<file path="src/rtl/lcd_rx_capture_pkg.sv">
// Shared types for the LCD receive capture path: default panel geometry,
// FSM state encoding, FIFO word layout and the RGB888 -> RGB565 packer.
package lcd_rx_capture_pkg;

   localparam int H_ACTIVE_DEF = 480;
   localparam int V_ACTIVE_DEF = 272;
   localparam int PIX_W        = 18;

   typedef enum logic [1:0] {
      ST_IDLE    = 2'd0,
      ST_CAPTURE = 2'd1,
      ST_SKIP    = 2'd2
   } state_t;

   // One FIFO entry: frame/line markers travel with the pixel.
   typedef struct packed {
      logic        sof;
      logic        eol;
      logic [15:0] data;
   } pix_t;

   // Truncating pack: {R[7:3], G[7:2], B[7:3]}.
   function automatic logic [15:0] pack565(input logic [23:0] rgb);
      return {rgb[23:19], rgb[15:10], rgb[7:3]};
   endfunction

endpackage

</file>
<file path="src/rtl/lcd_rx_capture_if.sv">
// Pixel write stream toward the frame RAM write side.
// master: valid/data/sof/eol out, ready in.  slave: the reverse.
interface lcd_rx_capture_if;

   logic        valid;
   logic        ready;
   logic [15:0] data;
   logic        sof;
   logic        eol;

   modport master (
      output valid,
      output data,
      output sof,
      output eol,
      input  ready
   );

   modport slave (
      input  valid,
      input  data,
      input  sof,
      input  eol,
      output ready
   );

endinterface

</file>
<file path="src/rtl/lcd_rx_capture_sync_fifo.sv">
// Show-ahead synchronous FIFO; head word visible while !empty, 0 when empty.
// Ports: clk, rst_n (sync, low), wr_en/wr_data, rd_en, rd_data, full, empty.
module lcd_rx_capture_sync_fifo #(
   parameter int WIDTH = 18,
   parameter int DEPTH = 16
) (
   input  logic             clk,
   input  logic             rst_n,
   input  logic             wr_en,
   input  logic [WIDTH-1:0] wr_data,
   input  logic             rd_en,
   output logic [WIDTH-1:0] rd_data,
   output logic             full,
   output logic             empty
);

   localparam int AW = $clog2(DEPTH);

   logic [WIDTH-1:0] mem [DEPTH];
   logic [AW-1:0]    wr_ptr;
   logic [AW-1:0]    rd_ptr;
   logic [AW:0]      cnt;

   always_ff @(posedge clk) begin
      if (wr_en) begin
         mem[wr_ptr] <= wr_data;
      end
   end

   always_ff @(posedge clk) begin
      if (!rst_n) begin
         wr_ptr <= '0;
         rd_ptr <= '0;
         cnt    <= '0;
      end else begin
         if (wr_en) begin
            wr_ptr <= wr_ptr + 1'b1;
         end
         if (rd_en) begin
            rd_ptr <= rd_ptr + 1'b1;
         end
         unique case ({wr_en, rd_en})
            2'b10:   cnt <= cnt + 1'b1;
            2'b01:   cnt <= cnt - 1'b1;
            default: cnt <= cnt;
         endcase
      end
   end

   assign full    = (cnt == (AW+1)'(DEPTH));
   assign empty   = (cnt == '0);
   assign rd_data = empty ? '0 : mem[rd_ptr];

endmodule

</file>
<file path="src/rtl/lcd_rx_capture.sv">
// LCD RGB receiver: samples hs/vs/de/rgb, packs active pixels to RGB565
// with sof/eol markers into a FIFO and streams them out on ram_wr.
// Ports: lcd_clk, rst_n (sync, low), lcd_hs/vs/de/rgb in; ram_wr (master);
// frame_cnt (VS edges), overflow (sticky drop), geom_err (pulse).
// Optional: LCD_RX_GEOM_CHECK_EN builds the line/frame size checkers.
module lcd_rx_capture
   import lcd_rx_capture_pkg::*;
#(
   parameter int H_ACTIVE   = H_ACTIVE_DEF,
   parameter int V_ACTIVE   = V_ACTIVE_DEF,
   parameter int FIFO_DEPTH = 16,
   parameter int SYNC_POL   = 0
) (
   input  logic              lcd_clk,
   input  logic              rst_n,
   input  logic              lcd_hs,
   input  logic              lcd_vs,
   input  logic              lcd_de,
   input  logic [23:0]       lcd_rgb,
   lcd_rx_capture_if.master  ram_wr,
   output logic [7:0]        frame_cnt,
   output logic              overflow,
   output logic              geom_err
);

   localparam int XW = (H_ACTIVE > 1) ? $clog2(H_ACTIVE) : 1;
   localparam int YW = $clog2(V_ACTIVE + 1) + 1;
   localparam logic [XW-1:0] X_LAST = XW'(H_ACTIVE - 1);
   localparam logic VS_ON = (SYNC_POL != 0);

   logic        vs_s1;
   logic        vs_s2;
   logic        de_s1;
   logic        de_s2;
   logic        hs_s1_unused;
   logic [15:0] rgb_s1;
   logic        vs_edge;
   logic        de_fall;

   logic [XW-1:0] x_q;
   logic [YW-1:0] y_q;

   state_t state_q;
   state_t state_d;

   logic p_vld;
   pix_t p_pix;
   pix_t head;
   logic cap;
   logic push;
   logic drop;
   logic pop;
   logic full;
   logic empty;

   // vs is stored as "asserted" so the edge logic is polarity-free.
   always_ff @(posedge lcd_clk) begin
      if (!rst_n) begin
         vs_s1        <= 1'b0;
         vs_s2        <= 1'b0;
         de_s1        <= 1'b0;
         de_s2        <= 1'b0;
         hs_s1_unused <= 1'b0;
         rgb_s1       <= '0;
      end else begin
         vs_s1        <= (lcd_vs == VS_ON);
         vs_s2        <= vs_s1;
         de_s1        <= lcd_de;
         de_s2        <= de_s1;
         hs_s1_unused <= lcd_hs;
         rgb_s1       <= pack565(lcd_rgb);
      end
   end

   assign vs_edge = vs_s1 & ~vs_s2;
   assign de_fall = de_s2 & ~de_s1;

   // y saturates so an overlong frame never aliases back to sof.
   always_ff @(posedge lcd_clk) begin
      if (!rst_n) begin
         x_q       <= '0;
         y_q       <= '0;
         frame_cnt <= '0;
      end else if (vs_edge) begin
         x_q       <= '0;
         y_q       <= '0;
         frame_cnt <= frame_cnt + 8'd1;
      end else if (de_s1) begin
         x_q <= (x_q == X_LAST) ? '0 : x_q + 1'b1;
      end else if (de_fall) begin
         x_q <= '0;
         y_q <= (&y_q) ? y_q : y_q + 1'b1;
      end
   end

   // Pixel stage: tagged pixel waits one cycle before the FIFO write.
   always_ff @(posedge lcd_clk) begin
      if (!rst_n) begin
         p_vld <= 1'b0;
         p_pix <= '0;
      end else begin
         p_vld      <= de_s1 && (state_q == ST_CAPTURE);
         p_pix.sof  <= (x_q == '0) && (y_q == '0);
         p_pix.eol  <= (x_q == X_LAST);
         p_pix.data <= rgb_s1;
      end
   end

   // A pop in the same cycle frees the slot, so full alone is no drop.
   assign pop  = ram_wr.ready && !empty;
   assign cap  = p_vld && (state_q == ST_CAPTURE);
   assign push = cap && (!full || pop);
   assign drop = cap && full && !pop;

   always_ff @(posedge lcd_clk) begin
      if (!rst_n) begin
         state_q <= ST_IDLE;
      end else begin
         state_q <= state_d;
      end
   end

   always_comb begin
      state_d = state_q;
      unique case (state_q)
         ST_IDLE: begin
            if (vs_edge) state_d = ST_CAPTURE;
         end
         ST_CAPTURE: begin
            if (vs_edge)   state_d = ST_CAPTURE;
            else if (drop) state_d = ST_SKIP;
         end
         ST_SKIP: begin
            if (vs_edge) state_d = ST_CAPTURE;
         end
         default: state_d = ST_IDLE;
      endcase
   end

   always_ff @(posedge lcd_clk) begin
      if (!rst_n) begin
         overflow <= 1'b0;
      end else if (drop) begin
         overflow <= 1'b1;
      end
   end

   lcd_rx_capture_sync_fifo #(
      .WIDTH (PIX_W),
      .DEPTH (FIFO_DEPTH)
   ) u_fifo (
      .clk     (lcd_clk),
      .rst_n   (rst_n),
      .wr_en   (push),
      .wr_data (p_pix),
      .rd_en   (pop),
      .rd_data (head),
      .full    (full),
      .empty   (empty)
   );

   assign ram_wr.valid = !empty;
   assign ram_wr.data  = head.data;
   assign ram_wr.sof   = head.sof;
   assign ram_wr.eol   = head.eol;

`ifdef LCD_RX_GEOM_CHECK_EN
   localparam int LW = $clog2(H_ACTIVE + 1) + 1;
   localparam logic [LW-1:0] H_LEN   = LW'(H_ACTIVE);
   localparam logic [YW:0]   V_LINES = (YW+1)'(V_ACTIVE);

   logic [LW-1:0] pix_cnt;
   logic [YW:0]   lines;
   logic          seen_vs;
   logic          geom_q;
   logic          line_bad;
   logic          frame_bad;

   // A line ending on the VS edge cycle has not reached y yet.
   assign lines     = {1'b0, y_q} + {{YW{1'b0}}, de_fall};
   assign line_bad  = de_fall && (pix_cnt != H_LEN);
   assign frame_bad = vs_edge && seen_vs && (lines != V_LINES);

   always_ff @(posedge lcd_clk) begin
      if (!rst_n) begin
         pix_cnt <= '0;
         seen_vs <= 1'b0;
         geom_q  <= 1'b0;
      end else begin
         geom_q <= line_bad | frame_bad;
         if (vs_edge) begin
            seen_vs <= 1'b1;
         end
         if (de_fall || vs_edge) begin
            pix_cnt <= '0;
         end else if (de_s1) begin
            pix_cnt <= (&pix_cnt) ? pix_cnt : pix_cnt + 1'b1;
         end
      end
   end

   assign geom_err = geom_q;
`else
   assign geom_err = 1'b0;
`endif

endmodule

</file>
<file path="src/flat_wrapper.sv">
// flat-port wrapper written by rule: the top's interface ports become plain ports
module lcd_rx_capture_flat import lcd_rx_capture_pkg::*;
#(
   parameter int H_ACTIVE   = H_ACTIVE_DEF,
   parameter int V_ACTIVE   = V_ACTIVE_DEF,
   parameter int FIFO_DEPTH = 16,
   parameter int SYNC_POL   = 0
)
  (lcd_clk, rst_n, lcd_hs, lcd_vs, lcd_de, lcd_rgb, frame_cnt, overflow, geom_err, ram_wr_valid, ram_wr_data, ram_wr_sof, ram_wr_eol, ram_wr_ready);
  lcd_rx_capture_if ram_wr_i ();
  input  logic lcd_clk;
  input  logic rst_n;
  input  logic lcd_hs;
  input  logic lcd_vs;
  input  logic lcd_de;
  input  logic [23:0] lcd_rgb;
  output logic [7:0] frame_cnt;
  output logic overflow;
  output logic geom_err;
  output wire logic [$bits(ram_wr_i.valid)-1:0] ram_wr_valid;
  output wire logic [$bits(ram_wr_i.data)-1:0] ram_wr_data;
  output wire logic [$bits(ram_wr_i.sof)-1:0] ram_wr_sof;
  output wire logic [$bits(ram_wr_i.eol)-1:0] ram_wr_eol;
  input wire logic [$bits(ram_wr_i.ready)-1:0] ram_wr_ready;
  assign ram_wr_valid = ram_wr_i.valid;
  assign ram_wr_data = ram_wr_i.data;
  assign ram_wr_sof = ram_wr_i.sof;
  assign ram_wr_eol = ram_wr_i.eol;
  assign ram_wr_i.ready = ram_wr_ready;
  lcd_rx_capture #(.H_ACTIVE(H_ACTIVE), .V_ACTIVE(V_ACTIVE), .FIFO_DEPTH(FIFO_DEPTH), .SYNC_POL(SYNC_POL)) u_core (.lcd_clk(lcd_clk), .rst_n(rst_n), .lcd_hs(lcd_hs), .lcd_vs(lcd_vs), .lcd_de(lcd_de), .lcd_rgb(lcd_rgb), .ram_wr(ram_wr_i), .frame_cnt(frame_cnt), .overflow(overflow), .geom_err(geom_err));
endmodule
</file>
<file path="config.mk">
export PLATFORM = asap7
export DESIGN_NAME = lcd_rx_capture_flat
export DESIGN_NICKNAME = d
export VERILOG_FILES = /design/src/rtl/lcd_rx_capture_pkg.sv /design/src/rtl/lcd_rx_capture_if.sv /design/src/rtl/lcd_rx_capture_sync_fifo.sv /design/src/rtl/lcd_rx_capture.sv /design/src/flat_wrapper.sv
export SDC_FILE = /design/constraint.sdc
export NUM_CORES = 1
export LEC_CHECK = 0
export BUFFER_PORTS_ARGS = -buffer_cell BUFx2_ASAP7_75t_R
export CORE_MARGIN = 1
export CORE_UTILIZATION = 35
export CORNER = WC
export DETAILED_ROUTE_END_ITERATION = 8
export SYNTH_ARGS = -nofsm -noshare
export SYNTH_HDL_FRONTEND = slang
export SYNTH_SLANG_ARGS = --single-unit
</file>
<file path="constraint.sdc">
# times in ps, capacitances in fF
create_clock -name lcd_clk -period 830 [get_ports lcd_clk]
set_clock_uncertainty 10 [all_clocks]
set_input_delay 166 -clock lcd_clk [delete_from_list [all_inputs] [get_ports lcd_clk]]
set_output_delay 166 -clock lcd_clk [all_outputs]
set_load 1 [all_outputs]
</file>
After elaboration in Yosys (flattened, before gate mapping)
Memory sizes are Yosys's and may differ from the RTL's. A register that Yosys moved wholly into a read port is not among the register bits.
Index checks and enable logic that the tools add are counted.
Operators by class
  add/sub/neg operators: 7
  multiply operators: 0
  div/mod/pow operators: 0
  magnitude comparators: 0
  equal/unequal tests: 8
  shift operators: 0
  mux-type cells: 13
  bitwise gates (word level): 7
  reduce and logical (&&, ||, !) cells: 22
Operator list (number)
  $mux W9: 3
  $mux W18: 1
  $add A10 B1 Y10 const B: 1
  $logic_not A10 Y1: 1
  $pmux W5 S2: 1
  $reduce_and A10 Y1: 1
  $add A9 B1 Y9 const B: 1
  $eq A9 B9 Y1 const B: 1
  $logic_not A9 Y1: 1
  $add A4 B1 Y4 const B: 2
  $add A8 B1 Y8 const B: 1
  $mux W4: 2
  $logic_and A1 B1 Y1: 7
  $mux W2: 3
  $add A5 B1 Y5 const B: 1
  $eq A5 B5 Y1 const B: 1
  $logic_not A5 Y1: 1
  $not A1 Y1: 5
  $sub A5 B1 Y5 const B: 1
  $eq A2 B1 Y1 const B: 2
  $eq A2 B2 Y1 const B: 2
  $pmux W2 S2: 1
  $reduce_bool A2 Y1: 2
  $reduce_or A2 Y1: 2
  other kinds (9): 13
Storage, ports and cells
  register bits after elaboration: 82
  bits in latches: 0
  memory bits (writable): 288
  ROM bits: 0
  input port bits: 30
  output and inout bits: 29
  logic and storage cells: 75
  memories: 1
Memory list
  u_core.u_fifo.mem: depth 16, bits a word 18, read ports 1, clocked after Yosys merged registers in 1, write ports 1, line lcd_rx_capture_sync_fifo.sv:19  | logic [WIDTH-1:0] mem [DEPTH];

Depth between registers and ports, before layout
Gate-level depths: netlist of the first run.
  word-level depth: 8
  depth in mapped cells: 11
  gate-level depth less buffers: 11

Modules after synthesis
Synthesis of the first run repeated with hierarchy kept, for this count alone.
Second synthesis, totals
  cells, all modules: 1903
  area, all modules: 244.448 um^2
Modules (own cells, without submodules)
  lcd_rx_capture_sync_fifo: instances 1, cells an instance 1612, area an instance 204.791 um^2, seq. area each 88.938 um^2
  lcd_rx_capture: instances 1, cells an instance 291, area an instance 39.658 um^2, seq. area each 20.120 um^2

Least setup slack after synthesis of the first run
OpenSTA, ideal clock, no wires.
  kind: register -> register
  from: reg u_core.u_fifo.cnt[3]
  to: reg u_core.u_fifo.cnt[3]
  setup time: 28.1 ps
  arrival: 554.9 ps
  required time: 791.9 ps
  setup slack: 237.0 ps
  stages on the path, launching flop included: 12
  path buffers: 0
  period minus slack after synthesis: 593.0 ps
  cells stage by stage: DFFHQNx1 -> AND5x1 -> INVx1 -> AND2x2 -> FAx1 -> INVx1 -> FAx1 -> INVx1 -> AND4x1 -> AO33x2 -> XNOR2x2 -> AND2x2
Between the ends
  longest elaborated chain between the ends: 7
  elaborated cells between the ends (all ways): 13
  classes of those cells: 2 x add/sub; 3 x eq/ne; 1 x mux; 7 x reduce/logical
RTL lines
  start, declared: line lcd_rx_capture_sync_fifo.sv:22  | logic [AW:0] cnt;
  start signal, assigned: line lcd_rx_capture_sync_fifo.sv:43  | 2'b10: cnt <= cnt + 1'b1;
  start signal, assigned: line lcd_rx_capture_sync_fifo.sv:44  | 2'b01: cnt <= cnt - 1'b1;
  start signal, assigned: line lcd_rx_capture_sync_fifo.sv:45  | default: cnt <= cnt;
  $logic_not A5 Y1 (*): line lcd_rx_capture_sync_fifo.sv:51  | assign empty = (cnt == '0);
  $logic_not A1 Y1 (*)
  named net ram_wr_valid: line flat_wrapper.sv:20  | output wire logic [$bits(ram_wr_i.valid)-1:0] ram_wr_valid;
  $logic_and A1 B1 Y1 (*): line lcd_rx_capture.sv:110  | assign pop = ram_wr.ready && !empty;
  $logic_or A1 B1 Y1: line lcd_rx_capture.sv:112  | assign push = cap && (!full || pop);
  $logic_and A1 B1 Y1: line lcd_rx_capture.sv:112
  $eq A2 B1 Y1 or $eq A2 B2 Y1 (tied branches): line lcd_rx_capture_sync_fifo.sv:42  | unique case ({wr_en, rd_en})
  $pmux W5 S2 or $reduce_bool A2 Y1 (tied branches)
The timed path passes the listed nets; every way through them passes the cells marked *.
A chain may end at the register's enable or synchronous reset.

==> flow_metrics.py, run 1 <==
metrics = {
    "outcome": {
        "outcome": "finished clean",
    },
    "placed_design": {
        "dp.cells": 2106,
        "place_congestion": 0.550,
        "io_buffer_count": 48,
        "hpwlAfterDp_um": 3450,
    },
    "cts": {
        "cts_sinks": 374,
        "postCtsSetupBuffers": 0,
        "clockBufferDepth": 3,
        "ctsHoldBuffers": 0,
        "clk_pin_slew_ps": 24,
        "clock_latency_ps": 132,
        "cts_resized": 0,
        "htreeDepth": 1,
        "root_buffer": "BUFx8",
        "cts_tree": "built",
        "numCtsBuffers": 22,
    },
    "final_layout": {
        "drive_above_1_share": 0.360,
        "final_cells": 2146,
        "synthToLayoutAreaGrowth_pct": 4.55,
        "diodes": 0,
        "nNetsFinal": 1914,
        "final_util": 0.368,
    },
    "setup_path": {
        "cp.arrival_ps": 629,
        "reg2regPathDepth": 6,
        "r2r-end": "u_core.u_fifo.mem[0][7]",
        "cp-start-kind": "flop",
        "required_ps": 654,
        "crit_buf_inv": 3,
        "crit_type": "flop to primary output",
        "r2r-start": "u_core.state_q[1]",
        "crit_family": "buffers and inverters",
        "path_cells": "BUFx6f > BUFx2 > NAND2x1 > OA211x2 > OR3x1 > AO33x2 > BUFx2",
        "cpPeakStageDelay_ps": 97,
        "reg2reg_slack_ps": 165,
        "cp_max_fo": 29,
        "cp_slowest_cell": "DFFHQNx3",
        "critPathMostFrequentCell": "BUFx2",
        "worstSetupEndpointType": "primary output",
    },
    "die": {
        "core_um2": 717,
        "die_y_um": 28.9,
        "die_w_um": 28.9,
        "rows": 99,
        "die_area_um2": 834,
        "start_util": 0.352,
        "ios": 59,
    },
    "timing": {
        "min_period_over_period": 0.970,
        "worst_pin_slew_ps": 294,
        "drv_slew": 0,
        "finalSetupViolations": 0,
        "fmaxAchievable_mhz": 1240,
        "final-hold-violation-count": 0,
        "rsz0062_at_grt": "false",
        "slew_headroom": 0.0812,
        "min_period_ps": 805,
        "setup-tns-final_ps": 0,
    },
    "synthesis": {
        "yosys.area.top_type": "DFFHQNx1",
        "syn_area_per_cell_um2": 0.132,
        "syn_inst": 1920,
        "ys_types": 42,
        "ys.flop_type": "DFFHQNx1",
        "syn-cell-area_um2": 253,
        "synth_top_area_frac": 0.431,
        "ys_async_sr_fraction": 0,
        "yosysSeqAreaShare": 0.431,
        "synth_area_leaders": "DFFHQNx1 43%, AOI21x1 14%, AND2x2 11%",
        "synth_fp_nets": 1952,
        "yosysWarnings": 1,
        "ys_ff_latch": 374,
    },
    "min_path": {
        "holdPathEnd": "u_core.vs_s1",
        "min_path_cells": 2,
        "min_from": "lcd_vs",
        "min_path_type": "input pin to flop",
    },
    "job": {
        "max-cap-violations": 0,
    },
    "drt": {
        "ant_nets": 0,
        "drt-vias-per-instance": 7.69,
        "drc": 0,
        "via_count": 16504,
        "first_pass_iters": 4,
        "drt_iter0_drc": 387,
        "wl_per_cell_um": 2.61,
        "wirelength_um": 5610,
    },
    "global_route": {
        "globalRouteTotalUtil": 0.0794,
        "grt_pass1_vias": 14532,
        "grt_max_degree": 73,
        "grt_pass1_wl_um": 8310,
        "gr-total-overflow": 0,
    },
    "pwr": {
        "power.leakage_nw": 3490,
        "p_per_area_nw_per_um2": 3870,
        "peakVddDrop_v": 0.00174,
    },
}
-- worst max path at each step --
stage	to	cells past startpoint
floorplan	u_core.u_fifo.cnt[3]	11
global placement	ram_wr_data[11]	7
detailed placement	u_core.u_fifo.mem[0][9]	7
CTS	ram_wr_data[11]	7
global route	ram_wr_data[11]	7
finish	ram_wr_data[11]	7
-- logic make-up (layout without fill, tap and decap cells) --
group,Yosys count,after routing,synth area share
adders and majority gates,2,2,0.00162
xor gates and xnor gates,10,10,0.00634
DFF,374,374,0.431
AOI/OAI and AO/OA,494,494,0.230
other,1,1,0.000173
and+or+nand+nor,695,695,0.248
buffers and inverters,344,322,0.0826
-- layer usage --
layer,vias to the layer above,share of wire,wire [µm],track usage
M1,6275,-,-,-
M2,9326,0.41,2330,0.199
M3,834,0.49,2740,0.163
M4,69,0.079,441,0.0127
M5,0,0.017,95,0.00957
M6,0,0,0,0
M7,-,0,0,0
-- worst reg2reg max path, delay by kind of cell, from the launching register on --
family                 cells  stage delay (ps)
and+or+nand+nor            3              355
DFF                        1              102
AOI/OAI and AO/OA          1               38
buffers and inverters      2              141
-- layout make-up --
type | count | area [µm²]
inverters | 184 | 8.15
flip-flops and latches | 374 | 109
clock inverters | 3 | 0.248
multi-input cells | 1201 | 123
well taps | 248 | 7.23
clock buffers | 37 | 9.03
fillers | 3373 | 453
tie cells | 1 | 0.0437
repair buffers | 98 | 7.67
-- through the flow --
step,power (W),hold slack (ps),setup slack [ps],instance area (µm²)
finish,0.00102,37.0,24.6,264
CTS,0.00103,31.2,26.5,264
floorplan,0.000667,61.7,237,253
global route,0.00105,28.9,5.65,264
detailed placement,0.000719,62.7,169,255
global placement,0.000717,63.1,172,255
-- registers in the layout, summed over array words and instances (netlist names), 2 cells and up, named ones only --
register,flops
u_core.u_fifo.wr_ptr,4
u_core.x_q,9
u_core.u_fifo.cnt,5
u_core.u_fifo.mem,288
u_core.u_fifo.rd_ptr,4
u_core.rgb_s1,16
u_core.state_q,2
u_core.p_pix,18
u_core.frame_cnt,8
u_core.y_q,10
-- synthesized netlist by cell type, types with 20 or more instances --
| master | n |
|---|---|
| AND2x2 | 322 |
| AND3x1 | 24 |
| AO33x2 | 20 |
| AOI21x1 | 294 |
| BUFx2 | 129 |
| BUFx3 | 20 |
| DFFHQNx1 | 374 |
| INVx1 | 182 |
| NAND2x1 | 170 |
| NOR2x1 | 27 |
| OA211x2 | 151 |
| OR3x1 | 88 |
-- placed cells by master (no fill, tap or decap), drive strengths merged, types with 2 or more instances in the layout --
cell type / Yosys / final
DFFHQN: 374 / 374
AND2: 322 / 322
AOI21: 294 / 294
INV: 184 / 187
NAND2: 170 / 170
OA211: 151 / 151
BUF: 160 / 135
OR3: 90 / 90
NOR2: 39 / 39
AND3: 25 / 25
AO33: 20 / 20
OR4: 19 / 19
XNOR2: 9 / 9
OAI21: 9 / 9
AND5: 8 / 8
OR5: 8 / 8
OR2: 7 / 7
OA21: 7 / 7
AO21: 6 / 6
AND4: 6 / 6
OAI22: 2 / 2
FA: 2 / 2
-- report_power, final --
group	internal [W]	switching [W]
logic	0.000137	0.000119
clock network	0.000177	0.000145
registers	0.000435	0.00000718
total	0.000749	0.000272
(Power assumes the default switching activity.)
==> inputs of run 2 (changes only) <==
--- a/config.mk
+++ b/config.mk
@@ -10,6 +10,7 @@
 export CORE_UTILIZATION = 35
 export CORNER = WC
 export DETAILED_ROUTE_END_ITERATION = 8
+export PLACE_DENSITY = 0.53
 export SYNTH_ARGS = -nofsm -noshare
 export SYNTH_HDL_FRONTEND = slang
 export SYNTH_SLANG_ARGS = --single-unit
==> flow_metrics.py, run 2 (synthesis gave the netlist of run 1 again) <==
metrics = {
    "min_path": {
        "min_path_type": "input pin to flop",
    },
    "global_route": {
        "globalRouteTotalUtil": 0.0836,
        "grt_pass1_wl_um": 8630,
        "grt_max_degree": 75,
        "gr-total-overflow": 0,
        "grt_pass1_vias": 14536,
    },
    "timing": {
        "setup_ws_ps": 8.53,
        "finalSetupViolations": 0,
        "final-hold-violation-count": 0,
        "setup-tns-final_ps": 0,
        "min_period_ps": 821,
        "slew_headroom": 0.110,
        "worst_pin_slew_ps": 285,
        "rsz0062_at_grt": "false",
        "min_period_over_period": 0.990,
        "fmaxAchievable_mhz": 1220,
        "drv_slew": 0,
    },
    "drt": {
        "first_pass_iters": 4,
        "wl_m2_um": 2620,
        "via_count": 16678,
        "drt-vias-per-instance": 7.78,
        "ant_nets": 0,
        "drt_iter0_drc": 457,
        "wirelength_um": 5960,
        "wl_m4_um": 405,
        "dr_wl_m3_um": 2820,
        "wl_per_cell_um": 2.78,
        "drc": 0,
    },
    "final_layout": {
        "multi_input_area_um2": 123,
        "largest_register_ffs": 288,
        "diodes": 0,
        "final_common_cell": "DFFHQNx1",
        "final_util": 0.370,
        "nNetsFinal": 1912,
        "ff_latch_area_um2": 109,
        "mostFrequentLayoutCells": "371 x DFFHQNx1, 322 x AND2x2, 294 x AOI21x1, 179 x INVx1, 170 x NAND2x1",
        "synthToLayoutAreaGrowth_pct": 5.00,
        "fillers": 3441,
        "regMostFlops": "u_core.u_fifo.mem",
        "reg_top3": "u_core.u_fifo.mem x288, u_core.p_pix x18, u_core.rgb_s1 x16",
        "drive_above_1_share": 0.360,
    },
    "setup_path": {
        "cp_max_fo": 74,
        "crit_buf_inv": 2,
        "crit_family": "compound AO/OA/AOI/OAI gates",
        "cp.arrival_ps": 645,
        "crit_type": "flop to primary output",
        "cpPeakStageDelay_ps": 140,
        "worstSetupEndpointType": "primary output",
        "required_ps": 654,
        "path_cells": "BUFx6f > OA211x2 > OR3x1 > AO33x2 > BUFx2",
        "cp-start-kind": "flop",
        "cp_slowest_cell": "DFFHQNx3",
    },
    "cts": {
        "cts_sinks": 374,
        "cts_resized": 0,
        "cts_tree": "built",
        "htreeDepth": 1,
        "postCtsSetupBuffers": 0,
        "root_buffer": "BUFx8",
        "clockBufferDepth": 3,
        "ctsHoldBuffers": 0,
        "clk_pin_slew_ps": 24,
        "numCtsBuffers": 23,
        "clock_latency_ps": 138,
    },
    "job": {
        "max-cap-violations": 0,
    },
    "placed_design": {
        "place_congestion": 0.555,
        "pre_cts_ws_ps": 175,
        "hpwlAfterDp_um": 3560,
        "io_buffer_count": 48,
    },
    "outcome": {
        "outcome": "finished clean",
    },
    "pwr": {
        "p_per_area_nw_per_um2": 3980,
        "power_frac_seq": 0.420,
        "clkPwrFrac": 0.335,
        "total_power_w": 0.00106,
        "power.leakage_nw": 3520,
        "peakVddDrop_v": 0.00204,
        "swShare": 0.267,
        "internal_power_w": 0.000770,
        "switchingPower_w": 0.000283,
        "combPwrFrac": 0.245,
    },
    "die": {
        "die_w_um": 28.9,
        "ios": 59,
        "start_util": 0.352,
        "die_area_um2": 834,
        "die_y_um": 28.9,
        "rows": 99,
        "core_um2": 717,
    },
}
run 2: cell count changes in the layout (fill, tap and decap cells not counted), sizes merged:
cell,delta
BUF,-3
CKINVDC,+1
INV,+1
run 2: final timing paths:
check | cells after the start | end | startpoint | slack, ps
setup / recovery | 5 | ram_wr_data[1] | flop | 9
hold / removal | 2 | u_core.vs_s1 | lcd_vs | 31
setup reg to reg | 6 | u_core.u_fifo.mem[0][8] | u_core.state_q[1] | 187
hold reg to reg | 1 | u_core.p_pix[12] | u_core.rgb_s1[12] | 54
run 2: area by class of cell:
type / instances / share of cell area
multi-input combinational: 1201 / 0.463
clock buffer: 37 / 0.0372
timing repair buffer: 95 / 0.0278
clock inverter: 5 / 0.00308
sequential: 374 / 0.411
inverter: 184 / 0.0307
tie: 1 / 0.000165
tap: 248 / 0.0272
run 2: metal layers:
metal,global-route usage,vias up,share of wire
M2,0.215,9589,0.44
M4,0.0144,78,0.068
M3,0.166,733,0.47
M7,0.000940,-,0.0012
M1,-,6272,-
M6,0,2,0.00017
M5,0.00995,4,0.016
run 2: per-stage QoR:
| stage | cell area [µm²] | hold slack [ps] | std cells |
|---|---|---|---|
| 6_report | 265 | 30.8 | 2145 |
| 5_1_grt | 265 | 22.8 | 2145 |
| 3_5_place_dp | 255 | 62.5 | 2103 |
| 3_3_place_gp | 255 | 62.7 | 2103 |
| 2_1_floorplan | 253 | 61.7 | 1920 |
| 4_1_cts | 265 | 23.2 | 2145 |
run 2: power by group through the flow:
stage	Clock, W	Combinational (W)	Sequential (W)
after detailed placement	0	0.000260	0.000458
after global placement	0	0.000260	0.000458
after global routing	0.000371	0.000271	0.000444
after floorplan	0	0.000212	0.000455
after CTS	0.000359	0.000261	0.000444
final	0.000354	0.000258	0.000444
==> inputs of run 3 (changes only) <==
--- a/config.mk
+++ b/config.mk
@@ -10,7 +10,7 @@
 export CORE_UTILIZATION = 35
 export CORNER = WC
 export DETAILED_ROUTE_END_ITERATION = 8
-export PLACE_DENSITY = 0.53
+export PLACE_DENSITY = 0.55
 export SYNTH_ARGS = -nofsm -noshare
 export SYNTH_HDL_FRONTEND = slang
 export SYNTH_SLANG_ARGS = --single-unit
==> constraint.sdc (replaced) <==
# times in ps, capacitances in fF
create_clock -name lcd_clk -period 740 [get_ports lcd_clk]
set_clock_uncertainty 10 [all_clocks]
set_input_delay 148 -clock lcd_clk [delete_from_list [all_inputs] [get_ports lcd_clk]]
set_output_delay 148 -clock lcd_clk [all_outputs]
set_load 1 [all_outputs]
==> flow_metrics.py, run 3 (synthesis gave the netlist of run 1 again) <==
metrics = {
    "outcome": {
        "outcome": "complete, but fails checks",
        "violations": "negative setup slack",
    },
    "drt": {
        "wirelength_um": 5690,
        "ant_nets": 0,
        "wl_m4_um": 387,
        "wl_per_cell_um": 2.64,
        "via_count": 16336,
        "drt_iter0_drc": 374,
        "dr_wl_m3_um": 2740,
        "drc": 0,
        "drt-vias-per-instance": 7.58,
        "wl_m2_um": 2480,
        "first_pass_iters": 4,
    },
    "timing": {
        "rsz0062_at_grt": "true",
        "min_period_over_period": 1.01,
        "min_period_ps": 745,
        "setup_ws_ps": -4.68,
        "finalSetupViolations": 4,
        "fmaxAchievable_mhz": 1340,
        "final-hold-violation-count": 0,
        "worst_pin_slew_ps": 287,
        "slew_headroom": 0.104,
        "drv_slew": 0,
    },
    "placed_design": {
        "hpwlAfterDp_um": 3580,
        "io_buffer_count": 48,
        "dp.cells": 2109,
        "place_congestion": 0.551,
        "dpl_cell_area_um2": 256,
    },
    "setup_path": {
        "worstSetupEndpointType": "primary output",
        "cp.arrival_ps": 587,
        "r2r-end": "u_core.u_fifo.mem[12][7]",
        "r2r-start": "u_core.state_q[1]",
        "required_ps": 582,
        "cp_max_fo": 48,
        "crit_type": "flop to primary output",
        "reg2regPathDepth": 6,
        "reg2reg_slack_ps": 99,
        "cp-start-kind": "flop",
    },
    "min_path": {
        "min_path_cells": 2,
        "min_from": "lcd_vs",
        "min_path_type": "input pin to flop",
        "holdPathEnd": "u_core.vs_s1",
    },
    "die": {
        "rows": 99,
        "die_y_um": 28.9,
        "start_util": 0.352,
        "die_w_um": 28.9,
        "ios": 59,
        "die_area_um2": 834,
        "core_um2": 717,
    },
    "final_layout": {
        "nNetsFinal": 1923,
        "synthToLayoutAreaGrowth_pct": 5.70,
        "multi_input_area_um2": 123,
        "largest_register_ffs": 288,
        "mostFrequentLayoutCells": "371 x DFFHQNx1, 321 x AND2x2, 294 x AOI21x1, 179 x INVx1, 170 x NAND2x1",
        "drive_above_1_share": 0.363,
        "diodes": 0,
        "fillers": 3435,
        "regMostFlops": "u_core.u_fifo.mem",
        "final_common_cell": "DFFHQNx1",
        "ff_latch_area_um2": 109,
        "final_cells": 2155,
        "fin_area_um2": 267,
        "reg_top3": "u_core.u_fifo.mem x288, u_core.p_pix x18, u_core.rgb_s1 x16",
    },
    "pwr": {
        "combPwrFrac": 0.255,
        "internal_power_w": 0.000865,
        "swShare": 0.263,
        "p_per_area_nw_per_um2": 4410,
        "clkPwrFrac": 0.324,
        "power.leakage_nw": 3590,
        "total_power_w": 0.00118,
        "switchingPower_w": 0.000310,
        "power_frac_seq": 0.422,
        "peakVddDrop_v": 0.00296,
    },
    "cts": {
        "cts_sinks": 374,
        "numCtsBuffers": 22,
        "cts_tree": "built",
        "clk_pin_slew_ps": 24,
        "htreeDepth": 1,
        "ctsHoldBuffers": 0,
        "clock_latency_ps": 134,
        "root_buffer": "BUFx8",
        "clockBufferDepth": 3,
    },
    "global_route": {
        "gr-total-overflow": 0,
        "grt_pass1_wl_um": 8380,
        "grt_max_degree": 73,
        "globalRouteTotalUtil": 0.0806,
        "grt_pass1_vias": 14570,
    },
    "job": {
        "max-cap-violations": 0,
    },
}
run 3: what timing repair did:
action | CTS | global route
resized for setup | 18 | 14
pin swaps | 0 | 16
setup endpoints to repair | 18 | 18
setup buffers | 0 | 6
run 3: layout make-up:
class / instances / share of cell area
timing repair buffer: 107 / 0.0367
tap: 248 / 0.0271
tie: 1 / 0.000164
multi-input combinational: 1201 / 0.460
clock inverter: 6 / 0.00164
clock buffer: 34 / 0.0356
sequential: 374 / 0.408
inverter: 184 / 0.0306
run 3: worst max-delay path, cell delays in order, from the launching register on:
cell and delay (ps):
DFFHQNx3 124, BUFx12f 44, BUFx16f 37, OA211x2 73
OR3x1 50, AO33x2 60, BUFx2 33
run 3: worst max path at each step:
stage | start | end | slack, ps | cells past startpoint
global placement | u_core.u_fifo.cnt[3] | u_core.u_fifo.cnt[3] | 114 | 11
detailed placement | u_core.u_fifo.cnt[3] | u_core.u_fifo.cnt[3] | 114 | 11
CTS | flop | ram_wr_data[12] | 0.6 | 6
finish | flop | ram_wr_data[7] | -5 | 6
global route | flop | ram_wr_data[7] | -6 | 6
floorplan | u_core.u_fifo.cnt[3] | u_core.u_fifo.cnt[3] | 147 | 11
run 3: power groups by stage:
stage / sequential, W / clock, W / combinational, W
floorplan: 0.000510 / 0 / 0.000237
global placement: 0.000512 / 0 / 0.000296
detailed placement: 0.000513 / 0 / 0.000296
CTS: 0.000497 / 0.000387 / 0.000300
global route: 0.000498 / 0.000400 / 0.000317
finish: 0.000497 / 0.000382 / 0.000300
run 3: per-stage QoR:
step | hold WS [ps] | setup TNS, ps | util | worst slack [ps]
CTS | 13.7 | 0 | 0.371 | 0.624
global placement | 62.4 | 0 | 0.356 | 114
detailed placement | 62.4 | 0 | 0.356 | 114
global route | 14.1 | -15.1 | 0.372 | -6.19
finish | 17.3 | -10.7 | 0.372 | -4.68
floorplan | 61.7 | 0 | - | 147
run 3: layer usage:
layer | GRT usage | vias to the layer above | part of all wire
M1 | - | 6293 | -
M6 | 0 | 0 | 0
M2 | 0.205 | 9308 | 0.44
M3 | 0.163 | 673 | 0.48
M5 | 0.00808 | 0 | 0.014
M4 | 0.0149 | 62 | 0.068
M7 | 0 | - | 0
